### src/rtl/serial_adder.sv
// ---------------------------------------------------------------------------
// serial_adder
//
// Bit-serial N-bit adder. One 1-bit full adder cell (sumcomp) is reused for
// every bit position: each RUN cycle it sees one operand bit pair plus the
// registered carry. The sum bit is shifted into a result register and the
// carry-out is registered for the next bit. One addition takes N RUN cycles
// plus a DONE cycle that publishes the result.
//
// Parameters:
//   N      operand/result width in bits (N >= 2), default 8
//
// Ports:
//   clk    in   1  system clock, rising-edge active
//   rst_n  in   1  asynchronous active-low reset
//   start  in   1  request a new addition, sampled when not busy
//   a      in   N  operand A, captured on accepted start
//   b      in   N  operand B, captured on accepted start
//   cin    in   1  carry-in, captured on accepted start
//   busy   out  1  high while operand bits are being processed
//   done   out  1  one-cycle pulse when sum/cout (and ovf) are valid
//   sum    out  N  result, held until the next done
//   cout   out  1  final carry-out, held until the next done
//   ovf    out  1  signed overflow (only with SERIAL_ADDER_OVF_EN defined)
//
// Configuration macro:
//   SERIAL_ADDER_OVF_EN  adds the ovf output and its capture logic.
// ---------------------------------------------------------------------------

// ---------------------------------------------------------------------------
// sumcomp
//
// 1-bit full adder cell.
//
// Ports:
//   xi  in   1  operand bit x
//   yi  in   1  operand bit y
//   ci  in   1  carry in
//   Si  out  1  sum bit
//   Co  out  1  carry out
// ---------------------------------------------------------------------------
module sumcomp (
    input  logic xi,
    input  logic yi,
    input  logic ci,
    output logic Si,
    output logic Co
);

    assign Si = xi ^ yi ^ ci;
    assign Co = (xi & yi) | (ci & (xi ^ yi));

endmodule

module serial_adder #(
    parameter int N = 8
) (
    input  logic         clk,
    input  logic         rst_n,
    input  logic         start,
    input  logic [N-1:0] a,
    input  logic [N-1:0] b,
    input  logic         cin,
    output logic         busy,
    output logic         done,
    output logic [N-1:0] sum,
    output logic         cout
`ifdef SERIAL_ADDER_OVF_EN
    ,
    output logic         ovf
`endif
);

    localparam int CW = $clog2(N);
    localparam logic [CW-1:0] LAST = CW'(N - 1);

    typedef enum logic [1:0] {
        IDLE,
        RUN,
        DONE
    } state_t;

    state_t state;
    state_t next_state;

    logic [N-1:0]  opa;
    logic [N-1:0]  opb;
    logic [N-1:0]  acc;
    logic          carry;
    logic [CW-1:0] cnt;

    logic load;
    logic shift;
    logic finish;

    logic bit_sum;
    logic bit_carry;

    // The single full-adder cell always looks at the current LSBs and the
    // registered carry; its outputs are only used while shifting.
    sumcomp u_sumcomp (
        .xi (opa[0]),
        .yi (opb[0]),
        .ci (carry),
        .Si (bit_sum),
        .Co (bit_carry)
    );

    // State register.
    always_ff @(posedge clk or negedge rst_n) begin
        if (!rst_n) begin
            state <= IDLE;
        end else begin
            state <= next_state;
        end
    end

    // Next-state and datapath control. DONE accepts a new start directly so
    // that additions can run back to back without passing through IDLE.
    always_comb begin
        next_state = state;
        load       = 1'b0;
        shift      = 1'b0;
        finish     = 1'b0;
        case (state)
            IDLE: begin
                if (start) begin
                    load       = 1'b1;
                    next_state = RUN;
                end
            end
            RUN: begin
                shift = 1'b1;
                if (cnt == LAST) begin
                    next_state = DONE;
                end
            end
            DONE: begin
                finish = 1'b1;
                if (start) begin
                    load       = 1'b1;
                    next_state = RUN;
                end else begin
                    next_state = IDLE;
                end
            end
            default: begin
                next_state = IDLE;
            end
        endcase
    end

    // busy comes straight from the state register, so no input reaches it
    // combinationally.
    assign busy = (state == RUN);

    // Operand/result shifting and result publication. When DONE also accepts
    // a new start, load overwrites the carry while finish still publishes
    // the old one; non-blocking semantics keep the two apart.
    always_ff @(posedge clk or negedge rst_n) begin
        if (!rst_n) begin
            opa   <= '0;
            opb   <= '0;
            acc   <= '0;
            carry <= 1'b0;
            cnt   <= '0;
            done  <= 1'b0;
            sum   <= '0;
            cout  <= 1'b0;
        end else begin
            done <= finish;
            if (load) begin
                opa   <= a;
                opb   <= b;
                carry <= cin;
                cnt   <= '0;
            end else if (shift) begin
                acc   <= {bit_sum, acc[N-1:1]};
                carry <= bit_carry;
                opa   <= {1'b0, opa[N-1:1]};
                opb   <= {1'b0, opb[N-1:1]};
                cnt   <= cnt + CW'(1);
            end
            if (finish) begin
                sum  <= acc;
                cout <= carry;
            end
        end
    end

`ifdef SERIAL_ADDER_OVF_EN
    logic msb_carry_in;

    // Signed overflow is carry-into-MSB xor carry-out-of-MSB. The carry
    // into the MSB is the carry register during the last RUN cycle, so it
    // is snapshotted there; the carry out is the carry register in DONE.
    always_ff @(posedge clk or negedge rst_n) begin
        if (!rst_n) begin
            msb_carry_in <= 1'b0;
            ovf          <= 1'b0;
        end else begin
            if (shift && (cnt == LAST)) begin
                msb_carry_in <= carry;
            end
            if (finish) begin
                ovf <= msb_carry_in ^ carry;
            end
        end
    end
`endif

endmodule

### config.mk
export PLATFORM = ihp-sg13g2
export DESIGN_NAME = serial_adder
export DESIGN_NICKNAME = d
export VERILOG_FILES = /design/src/rtl/serial_adder.sv
export SDC_FILE = /design/constraint.sdc
export NUM_CORES = 1
export LEC_CHECK = 0
export ABC_AREA = 0
export BUFFER_PORTS_ARGS = -buffer_cell sg13g2_buf_4
export CAP_MARGIN = 20
export CORE_MARGIN = 35
export CORE_UTILIZATION = 58
export CTS_CLUSTER_SIZE = 7
export DETAILED_ROUTE_END_ITERATION = 6
export GPL_TIMING_DRIVEN = 1
export PLACE_DENSITY = 0.84
export REMOVE_ABC_BUFFERS = 1
export SLEW_MARGIN = 20
export SYNTH_ARGS = -nofsm -noshare
export SYNTH_HDL_FRONTEND = slang
export SYNTH_SLANG_ARGS = --single-unit
### constraint.sdc
create_clock -name clk -period 1.5 [get_ports clk]
set_input_delay 0 -clock clk [delete_from_list [all_inputs] [get_ports clk]]
set_output_delay 0 -clock clk [all_outputs]
set_load 0.02 [all_outputs]
======== Word-level counts from Yosys, hierarchy flattened ========
Index checks and enable logic that the tools add are counted.
storage, ports and cells
  input port bits ......................... 20
  output and inout bits ................... 11
  memories ................................ 0
  latch bits .............................. 0
  register bits ........................... 40
  memory bits (read-only) ................. 0
  RAM bits ................................ 0
cells by class
  magnitude comparators ................... 0
  divide/modulo/power cells ............... 0
  eq/ne operators ......................... 5
  bitwise gates (word level) .............. 6
  add/subtract/negate cells ............... 1
  reductions and logical operators ........ 5
  shift operators ......................... 0
  muxes and demuxes ....................... 16
  multipliers ............................. 0
operators by type and width
  operator             count
  $mux 8               4
  $mux 1               7
  $mux 3               2
  $pmux 2 s3           1
  $mux 2               2
  $reduce_and 2->1     2
  $add 3x1->3 const B  1
  $eq 3x3->1 const B   1
  $and 1x1->1          2
  $eq 2x1->1 const B   1
  $eq 2x2->1 const B   1
  $logic_not 2->1      1
  $ne 2x1->1 const B   1
  $ne 2x2->1 const B   1
  $reduce_bool 2->1    1
  $reduce_or 2->1      1
  $xor 1x1->1          2
  $not 1->1            1
  $or 1x1->1           1

======== Longest topological paths before layout ========
Gate-level depths: netlist of the first run.
  depth in word-level cells ............... 5
  mapped depth ............................ 6

======== By module ========
Synthesis of the first run repeated with hierarchy kept, for this count alone.
unflattened totals
  cell total of the unflattened synthesis .. 178
  area total of the unflattened synthesis .. 3543.5 µm²
modules (own cells, without submodules)
  module        area each (µm²)  sequential area each (µm²)  instances  cells an instance
  serial_adder  3490.9           1959.6                      1          173
  sumcomp       52.6             0.0                         1          5

======== Least setup slack after synthesis of the first run ========
Ideal clock, no wire load.
  path kind ............................... register to register
  from .................................... register state[0]
  to ...................................... register opa[2]
  cell stages (with the launch flop) ...... 5
  clock period less this slack ............ 816 ps
  required time ........................... 1378 ps
  library setup time ...................... 122 ps
  buffers on the path ..................... 2
  slack ................................... 684 ps
  arrival ................................. 695 ps
  path through ............................ dfrbpq_1 > nand2b_1 > buf_2 > buf_4 > mux2_1
between the ends
  longest elaborated chain between the ends .. 4
ends and longest elaborated chain
  item                                                  RTL line  RTL
  start: declaration                                    83        state_t state;
  start signal: assignment                              114       state <= next_state;
  $eq 2x2->1 / $logic_not 2->1 (equally long branches)  125       case (state)
  $reduce_or 2->1 (no source line)                      -
  $mux 1                                                -
  $mux 8 / $reduce_bool 2->1 (equally long branches)    -
  end signal: assignment                                180       opa <= {1'b0, opa[N-1:1]};
  end: declaration                                      86        logic [N-1:0] opa;
Several ways; a longest one is shown, not always the timed one.
A chain may end at the register's enable or synchronous reset.

======== Worst setup path after layout of the first run ========
  from .................................... register state[1]
  to ...................................... register acc[5]
between the ends
  longest elaborated chain between the ends .. 5
ends and longest elaborated chain
  item                                                  RTL line  RTL
  $eq 2x2->1 / $logic_not 2->1 (equally long branches)  125
  $reduce_or 2->1 (no source line)                      -
  $mux 1                                                -
  $not 1->1 (no source line)                            -
  $reduce_and 2->1 (no source line) (*)                 -
  end signal: assignment                                178       acc <= {bit_sum, acc[N-1:1]};
  end: declaration                                      88        logic [N-1:0] acc;
Mark *: on every way between the ends. The rest lies on a longest branch, timed or not.

==> flow_metrics.tcl, run 1 <==
set metrics [dict create \
    ir_worst_vdd_mv 9.53 \
    yosysWarnings 1 \
    grt_pass1_vias 1228 \
    netlist_area_sq_um 3220 \
    cp_common_cell "buf_1" \
    start_util 0.635 \
    vias_per_cell 5.63 \
    antenna_found_initial 0 \
    instances_no_fill 191 \
    top_usage_layer "Metal2" \
    grt_pass1_wl_mm 8.39 \
    holdWs_ps 13.7 \
    drt_pass1_iterations 4 \
    syn-instance-count 129 \
    grt-ovfl-total 0 \
    fin_crit_sh 0.695 \
    holdPathEnd "state[0]" \
    hold_depth 3 \
    pwr-share-clk 0.117 \
    sequentialPowerShare 0.600 \
    clk_latency_ps 220 \
    cts_setup_buffers 0 \
    fmax_mhz 959 \
    num_rows 18 \
    pin_count 31 \
    cp-startpoint "state[1]" \
    tightest_slew_ps 260 \
    final_nets 213 \
    track_usage 0.0361 \
    required_ps 1610 \
    drc 0 \
    synth_seq_cells 40 \
    reg2reg_from "state[1]" \
    tap_cells 0 \
    swShare 0.218 \
    netSwitchingPower_uw 820 \
    syn_avg_cell_area_sq_um 24.9 \
    critPathKind "reg2reg" \
    use_metal2 0.0920 \
    cts_root_buf "buf_4" \
    num_vias 1075 \
    setup_violations 0 \
    metal3_usage 0.0563 \
    wl_per_cell_um 28.0 \
    combPwrFrac 0.283 \
    grt_max_degree 9 \
    relSlewSlack 0.896 \
    min_period_ps 1040 \
    slowest_stage "buf_1" \
    cp-end-kind "flop" \
    io_buffers 30 \
    tritoncts "built" \
    startpoint_type "flop" \
    die_x_um 144 \
    maxSlewViolCount 0 \
    r2r_end "acc[5]" \
    synth_flop_cell "dfrbpq_1" \
    syn_to_final_growth_pct 24.8 \
    hp-class "in2reg" \
    gp_congestion 0.504 \
    p_total_mw 3.76 \
    powerDensity_nw_per_um2 935 \
    drive_gt1_frac 0.215 \
    ant_nets 0 \
    worstPathCellList "nand2b_2 -> buf_1 -> buf_1 -> mux2_1" \
    h-tree-depth 3 \
    antenna_cells 0 \
    rr_worst_depth 4 \
    cp_data_arrival_time_ps 1150 \
    max-cap-violations 0 \
    r2r_slack_ps 460 \
    use_metal4 0 \
    final_util 0.793 \
    clock_path_buffers 2 \
    clock-sinks 40 \
    status "finished clean" \
    tns_ps 0 \
    cts_buffers 9 \
    hold_viol 0 \
    p_int_mw 2.94 \
    clk_pin_slew_worst_paths_ps 40 \
    dp_hpwl_mm 4.19 \
    leakage_nw 105 \
    first_iter_violations 42 \
    slowest_delay_ps 230 \
    num-fill-cells 165 \
    path_max_fanout 8 \
    rsz0062_at_grt "no" \
    coreArea_sq_um 5060 \
    wirelength_mm 5.34 \
    die_y_um 144 \
    dieArea_sq_um 20900 \
    holdCritStartpoint "start" \
    place_inst 164 \
    seq_area_frac_synth 0.609 \
    ys_types 25 \
    drv_fanout 0 \
    finClkSkew_ps 3.68 \
]
-- layout by cell type (no fill, tap or decap), types with 3 or more instances in the layout --
cell type	instances
buf_4	39
buf_1	13
nor2_1	8
o21ai_1	3
mux2_1	39
dfrbpq_1	40
dlygate4sd3_1	18
nand2_1	8
nand3_1	3
-- layout make-up --
class	count	area (sq um)	area share
sequential	40	1960	0.488
multi-input combinational	79	1090	0.270
timing repair buffer	61	824	0.205
clock buffer	9	131	0.0325
inverter	2	16.3	0.00407
-- sequential cells by signal, summed over array words and instances (netlist names) --
name and flops:
cnt 3, state 2, opb 8, carry 1
cout 1, opa 8, sum 8, done 1
acc 8
-- synth_stat cells (2+ instances only) --
library cell	number	area share
nand2_1	8	0.018
nor3_1	2	0.0056
nor2b_1	2	0.0056
buf_8	3	0.022
o21ai_1	3	0.0085
nor2_1	8	0.018
buf_2	2	0.0056
a21oi_1	2	0.0056
nand3_1	3	0.0085
xor2_1	2	0.0090
xnor2_1	2	0.0090
a22oi_1	2	0.0067
mux2_1	39	0.22
dfrbpq_1	40	0.61
-- power groups by stage --
stage | logic, mW | clock network, mW | registers [mW]
5_1_grt | 1.15 | 0.475 | 2.30
6_report | 1.06 | 0.440 | 2.25
2_1_floorplan | 0.691 | 0 | 2.26
4_1_cts | 1.08 | 0.447 | 2.26
3_3_place_gp | 1.01 | 0 | 2.26
3_5_place_dp | 1.04 | 0 | 2.28
-- logic make-up (layout without fill, tap and decap cells) --
| group | count (synthesis) | count (layout) | synth area share |
|---|---|---|---|
| and+or+nand+nor | 28 | 28 | 0.0739 |
| muxes | 39 | 39 | 0.220 |
| DFF | 40 | 40 | 0.609 |
| buffers and inverters | 10 | 72 | 0.0536 |
| xor gates and xnor gates | 4 | 4 | 0.0180 |
| AOI/OAI and AO/OA | 8 | 8 | 0.0254 |
-- per-stage QoR --
step | area, sq um | worst slack, ps
final | 4020 | 457
after global routing | 4020 | 406
after CTS | 4020 | 447
after detailed placement | 3590 | 459
after global placement | 3590 | 511
after floorplan | 3060 | 441
-- how the worst max path moves through the flow --
stage	end	slack, ps	cells after the start
6_report	acc[5]	460	4
2_1_floorplan	opa[6]	440	4
3_5_place_dp	acc[5]	460	4
3_3_place_gp	acc[5]	510	4
5_1_grt	acc[5]	410	4
4_1_cts	acc[5]	450	4
-- layer usage --
layer   up-vias  routed length [um]
Metal1      609                   -
Metal2      462                3010
Metal3        4                2320
Metal4        0                   6
Metal5        -                   0
-- what timing repair did --
item / 4_1_cts / 5_1_grt
endpoints found under the hold margin: 20 / 0
gates resized for setup: 0 / 0
hold buffers: 18 / 0
-- critical path, delay by kind of cell, from the launching register on --
kind / cells / cell delay, ps
mux: 1 / 210
flops: 1 / 190
buf+inv: 2 / 420
simple gates: 1 / 110
No activity file was read; power rests on OpenSTA's default activity.
==> inputs of run 2 (changes only) <==
--- a/config.mk
+++ b/config.mk
@@ -5,15 +5,15 @@
 export SDC_FILE = /design/constraint.sdc
 export NUM_CORES = 1
 export LEC_CHECK = 0
-export ABC_AREA = 0
+export ABC_AREA = 1
 export BUFFER_PORTS_ARGS = -buffer_cell sg13g2_buf_4
 export CAP_MARGIN = 20
 export CORE_MARGIN = 35
-export CORE_UTILIZATION = 58
+export CORE_UTILIZATION = 50
 export CTS_CLUSTER_SIZE = 7
 export DETAILED_ROUTE_END_ITERATION = 6
 export GPL_TIMING_DRIVEN = 1
-export PLACE_DENSITY = 0.84
+export PLACE_DENSITY = 0.77
 export REMOVE_ABC_BUFFERS = 1
 export SLEW_MARGIN = 20
 export SYNTH_ARGS = -nofsm -noshare
==> constraint.sdc (replaced) <==
create_clock -name clk -period 0.95 [get_ports clk]
set_input_delay 0 -clock clk [delete_from_list [all_inputs] [get_ports clk]]
set_output_delay 0 -clock clk [all_outputs]
set_load 0.02 [all_outputs]
==> run 2 against run 1 <==
Synthesized area rose by 0.73%. Via count rose by 28%. Register-to-register slack got worse by 350 ps. Wire length rose by 7.2%. Setup slack got worse by 370 ps. Sequential cell count did not move. Sequential share of layout area fell by 1.1 points. Global-route usage rose by 0.065 points. Synthesized cell count rose by 45%. Power rose by 64%. Critical endpoint is now busy. Highest routed layer unchanged.
==> flow_metrics.tcl, run 2 <==
set metrics [dict create \
    status "finished clean" \
    clock-sinks 40 \
    grt_pass1_vias 1518 \
    pwr-share-clk 0.112 \
    coreArea_sq_um 6060 \
    grt-ovfl-total 0 \
    relSlewSlack 0.909 \
    num_rows 20 \
    finClkSkew_ps 3.34 \
    rsz0062_at_grt "no" \
    seq_area_frac_synth 0.605 \
    drv_fanout 0 \
    ir_worst_vdd_mv 9.89 \
    setup_ws_ps 86.8 \
    cts_setup_buffers 0 \
    netlist_area_sq_um 3240 \
    track_usage 0.0368 \
    fmax_mhz 1160 \
    design_area_sq_um 4110 \
    combPwrFrac 0.297 \
    final_common_cell "buf_4" \
    min_period_ps 863 \
    clk_pin_slew_worst_paths_ps 40 \
    dp_slack_ps 71.0 \
    crit_end "busy" \
    ys_types 20 \
    dp_hpwl_mm 4.42 \
    slowest_delay_ps 230 \
    wl_per_cell_um 22.6 \
    synth_comb_area_leader "simple AND/OR/NAND/NOR gates" \
    synth_compound_area_frac 0.129 \
    io_buffers 30 \
    setup_violations 0 \
    vias_per_cell 5.43 \
    yosysWarnings 1 \
    h-tree-depth 3 \
    cts_buffers 9 \
    synth_top_cell_by_area "dfrbpq_1" \
    syn-instance-count 187 \
    die_y_um 151 \
    start_util 0.535 \
    grt_max_degree 9 \
    drc 0 \
    path_max_fanout 8 \
    first_iter_violations 52 \
    startpoint_type "flop" \
    leakage_nw 153 \
    tap_cells 0 \
    final_nets 276 \
    slowest_stage "dfrbpq_2" \
    syn_avg_cell_area_sq_um 17.3 \
    die_x_um 151 \
    hp-class "in2reg" \
    ant_nets 0 \
    synth_top_cells_by_count "40 x dfrbpq_1, 35 x nand2_1, 22 x o21ai_1, 19 x nor2_1, 18 x inv_1" \
    p_int_mw 4.51 \
    drive_gt1_frac 0.256 \
    antenna_cells 0 \
    synth_flop_cell "dfrbpq_1" \
    pin_count 31 \
    num_vias 1380 \
    cts_root_buf "buf_4" \
    netSwitchingPower_mw 1.64 \
    place_inst 229 \
    cp_common_cell "buf_4" \
    reg2reg_from "state[0]" \
    synth-simple-area-share 0.185 \
    rr_worst_depth 6 \
    grt_pass1_wl_mm 9.12 \
    drt_pass1_iterations 4 \
    required_ps 950 \
    num-fill-cells 294 \
    place_area_sq_um 3720 \
    netlist.area_leader.share 0.605 \
    cp-startpoint "state[0]" \
    maxSlewViolCount 0 \
    final_util 0.679 \
    cp-end-kind "output port" \
    synth_most_common_cell "dfrbpq_1" \
    max-cap-violations 0 \
    netlist_top_cells_area "dfrbpq_1 60%, nand2_1 7.8%, o21ai_1 6.2%" \
    synth_xor_area_frac 0 \
    worstPathCellList "inv_4 -> nor2_2 -> buf_4 -> buf_1 -> buf_4" \
    r2r_slack_ps 110 \
    cp_data_arrival_time_ps 860 \
    r2r_end "carry" \
    clk_latency_ps 220 \
    wirelength_mm 5.73 \
    mostFrequentLayoutCells "41 x buf_4, 39 x dfrbpq_1, 35 x nand2_1, 22 x o21ai_1, 19 x nor2_1" \
    syn_to_final_growth_pct 26.9 \
    antenna_found_initial 0 \
    tritoncts "built" \
    instances_no_fill 254 \
    synth_seq_cells 40 \
    powerDensity_nw_per_um2 1490 \
    gp_congestion 0.497 \
    dieArea_sq_um 22700 \
    sequentialPowerShare 0.591 \
    clock_path_buffers 2 \
    hold_viol 0 \
    holdWs_ps 32.1 \
    critPathKind "reg2out" \
    swShare 0.266 \
    synthMuxAreaShare 0.00560 \
    tightest_slew_ps 229 \
    fin_crit_sh 0.909 \
]
run 2: cell types whose count changed in the layout (fill, tap and decap cells not counted), sizes merged, moves of 18 or more:
cell / change
o21ai: +19
mux2: -38
nand2: +30
inv: +20
nor2: +18
a21oi: +18
run 2: routing by layer:
layer,wire length [um],vias to the layer above,track usage
Metal5,0,-,0
Metal1,-,767,-
Metal3,2850,8,0.0647
Metal2,2820,605,0.0844
Metal4,64,0,0
run 2: timing repair:
action,in CTS,in global routing
hold buffers,16,0
gates resized for setup,0,1
endpoints found under the hold margin,18,0
endpoints found under the setup margin,0,3
run 2: worst min path at each step:
stage                     start     end  slack (ps)  depth (start not counted)
final                      b[6]  opb[6]          30                          4
after floorplan           rst_n  acc[0]         100                          0
after detailed placement   b[7]  opb[7]         170                          3
after CTS                  b[6]  opb[6]          30                          4
after global routing       b[6]  opb[6]          40                          4
after global placement     a[7]  opa[7]         170                          3
run 2: critical path: cells and delay by family, from the launching register on:
kind / cells / cell delay, ps
buffers and inverters: 4 / 360
and+or+nand+nor: 1 / 60
DFF: 1 / 230
run 2: cell families after synthesis:
logic type | count (synthesis)
buffers and inverters | 28
AND/OR/NAND/NOR | 75
flip-flops | 40
multiplexers | 1
AO/OA/AOI/OAI | 43
run 2: power by group through the flow:
stage                     Sequential [mW]  Clock (mW)  Combinational (mW)
after global routing                 3.68       0.780                2.07
after global placement               3.64           0                1.76
final                                3.63       0.687                1.83
after floorplan                      3.68           0                1.00
after CTS                            3.63       0.714                1.85
after detailed placement             3.65           0                1.81
run 2: stage by stage:
step	setup TNS (ps)	total power [mW]
final	0	6.14
after global routing	0	6.53
after CTS	0	6.20
after detailed placement	0	5.46
after global placement	0	5.40
after floorplan	-151	4.68
run 2: final cells by class:
cell class / instances / area [sq um] / area share
inverters: 22 / 134 / 0.0326
repair buffers: 64 / 849 / 0.206
multi-input cells: 119 / 1040 / 0.252
clock buffers: 9 / 131 / 0.0318
flip-flops and latches: 40 / 1960 / 0.477
==> inputs of run 3 (changes only) <==
--- a/config.mk
+++ b/config.mk
@@ -8,14 +8,15 @@
 export ABC_AREA = 1
 export BUFFER_PORTS_ARGS = -buffer_cell sg13g2_buf_4
 export CAP_MARGIN = 20
-export CORE_MARGIN = 35
+export CORE_MARGIN = 25
 export CORE_UTILIZATION = 50
 export CTS_CLUSTER_SIZE = 7
 export DETAILED_ROUTE_END_ITERATION = 6
 export GPL_TIMING_DRIVEN = 1
-export PLACE_DENSITY = 0.77
+export PLACE_DENSITY = 0.74
 export REMOVE_ABC_BUFFERS = 1
 export SLEW_MARGIN = 20
 export SYNTH_ARGS = -nofsm -noshare
 export SYNTH_HDL_FRONTEND = slang
+export SYNTH_HIERARCHICAL = 1
 export SYNTH_SLANG_ARGS = --single-unit
==> run 3 against run 2 <==
Sequential cell count did not move. Register-to-register slack gained 20 ps. Hold slack worse by 18 ps. Global-route usage up 0.94 points. Largest cell class unchanged.
==> flow_metrics.tcl, run 3 <==
set metrics [dict create \
    rsz0062_at_grt "no" \
    synthMuxAreaShare 0.0106 \
    antenna_found_initial 0 \
    min_period_ps 823 \
    maxSlewViolCount 0 \
    powerDensity_nw_per_um2 1510 \
    synth-simple-area-share 0.274 \
    hold_viol 0 \
    reg2reg_from "state[0]" \
    num_vias 1413 \
    holdCritStartpoint "a[3]" \
    ys_types 21 \
    tritoncts "built" \
    netlist_area_sq_um 3430 \
    finClkSkew_ps 4.69 \
    synth_flop_cell "dfrbpq_1" \
    place_inst 259 \
    final_nets 295 \
    grt_pass1_vias 1513 \
    cp-startpoint "state[0]" \
    drt_pass1_iterations 4 \
    io_buffers 30 \
    antenna_cells 0 \
    die_y_um 133 \
    mostFrequentLayoutCells "78 x nand2_1, 39 x dfrbpq_1, 39 x buf_4, 25 x inv_1, 18 x o21ai_1" \
    cts_buffers 9 \
    path_max_fanout 8 \
    tightest_slew_ps 187 \
    synth_xor_area_frac 0.00424 \
    track_usage 0.0462 \
    gp_congestion 0.500 \
    grt_pass1_wl_mm 8.97 \
    seq_area_frac_synth 0.572 \
    synth_top_cell_by_area "dfrbpq_1" \
    relSlewSlack 0.925 \
    h-tree-depth 3 \
    yosysWarnings 4 \
    start_util 0.526 \
    required_ps 1060 \
    startpoint_type "flop" \
    syn_avg_cell_area_sq_um 15.8 \
    synth_seq_cells 40 \
    first_iter_violations 66 \
    holdWs_ps 14.4 \
    clk_pin_slew_worst_paths_ps 40 \
    tns_ps 0 \
    pin_count 31 \
    cp_data_arrival_time_ps 930 \
    tap_cells 0 \
    synth_top_cells_by_count "78 x nand2_1, 40 x dfrbpq_1, 25 x inv_1, 18 x o21ai_1, 14 x nand2_2" \
    num_rows 21 \
    synth_comb_area_leader "simple AND/OR/NAND/NOR gates" \
    setup_violations 0 \
    ant_nets 0 \
    drv_fanout 0 \
    cts_root_buf "buf_4" \
    syn_to_final_growth_pct 21.2 \
    dieArea_sq_um 17600 \
    grt_max_degree 9 \
    instances_no_fill 273 \
    grt-ovfl-total 0 \
    critPathKind "reg2reg" \
    wirelength_mm 5.47 \
    wl_per_cell_um 20.0 \
    dp_hpwl_mm 4.29 \
    status "finished clean" \
    final_common_cell "nand2_1" \
    drive_gt1_frac 0.245 \
    drc 0 \
    max-cap-violations 0 \
    netlist.area_leader.share 0.572 \
    clock_path_buffers 2 \
    cts_setup_buffers 0 \
    syn-instance-count 217 \
    fin_crit_sh 0.866 \
    cp-end-kind "flop" \
    hp-class "in2reg" \
    leakage_nw 173 \
    synth_most_common_cell "nand2_1" \
    clock-sinks 40 \
    vias_per_cell 5.18 \
    die_x_um 133 \
    fmax_mhz 1220 \
    coreArea_sq_um 6520 \
    ir_worst_vdd_mv 13.3 \
    clk_latency_ps 220 \
    synth_compound_area_frac 0.0593 \
    netlist_top_cells_area "dfrbpq_1 57%, nand2_1 17%, o21ai_1 4.8%" \
]
-- run 3: changes by cell type after synthesis, moves of 3 or more --
| cell | before | now |
|---|---|---|
| nand2b_1 | 1 | 5 |
| o21ai_1 | 22 | 18 |
| nor2_2 | 7 | 2 |
| nor2_1 | 19 | 6 |
| nand2_1 | 35 | 78 |
| nor3_1 | 4 | 1 |
| nand2_2 | 3 | 14 |
| inv_1 | 18 | 25 |
| a21oi_2 | 5 | 0 |
| a21oi_1 | 15 | 2 |
| nand3_1 | 5 | 10 |
-- run 3: what timing repair did --
action / CTS / global route
hold endpoints to repair: 8 / 0
setup endpoints to repair: 0 / 1
hold buffers: 5 / 0
resized for setup: 0 / 1
-- run 3: worst paths after layout --
kind,end,slack (ps),cells after the start
min in group asynchronous,state[0],350,2
hold / removal,opa[3],10,4
setup reg to reg,opa[5],130,7
max in group asynchronous,sum[7],240,4
hold reg to reg,state[1],280,2
setup / recovery,opa[5],130,7
-- run 3: cells by family (layout without fill, tap and decap cells) --
group                  count (synthesis)  in the layout
multiplexers                           2              2
XOR/XNOR                               1              1
buffers and inverters                 35             91
AND/OR/NAND/NOR                      117            117
AO/OA/AOI/OAI                         22             22
flip-flops                            40             40
-- run 3: area by class of cell --
type	instances	area, sq um
Clock buffer	9	131
Fill cell	352	2360
Inverter	28	172
Multi-Input combinational cell	142	1190
Sequential cell	40	1960
Timing Repair Buffer	54	699
-- run 3: layer usage --
metal   GRT usage  part of all wire  wire, um
Metal2      0.110              0.53      2900
Metal3     0.0777              0.47      2540
Metal4          0            0.0035        19
Metal5          0                 0         0
-- run 3: worst max-delay path, cell delays in order (launching register included) --
cell and delay, ps:
dfrbpq_2 240, inv_8 50, nor2_2 120, buf_8 120
nand2_1 50, nand2_1 40, nand2_1 50, nand2_1 40
-- run 3: through the flow --
stage / cell area [sq um] / util / setup WS, ps / power [mW]
finish: 4150 / 0.638 / 127 / 6.28
global route: 4150 / 0.638 / 59.9 / 6.68
CTS: 4150 / 0.637 / 67.6 / 6.34
detailed placement: 3940 / 0.605 / 89.5 / 5.62
global placement: 3940 / 0.605 / 101 / 5.54
floorplan: 3320 / - / 31.4 / 4.76
-- run 3: report_power, final --
part | total [mW] | internal, mW | switching, mW
logic | 1.97 | 0.881 | 1.09
registers | 3.61 | 3.33 | 0.282
clock network | 0.703 | 0.347 | 0.356
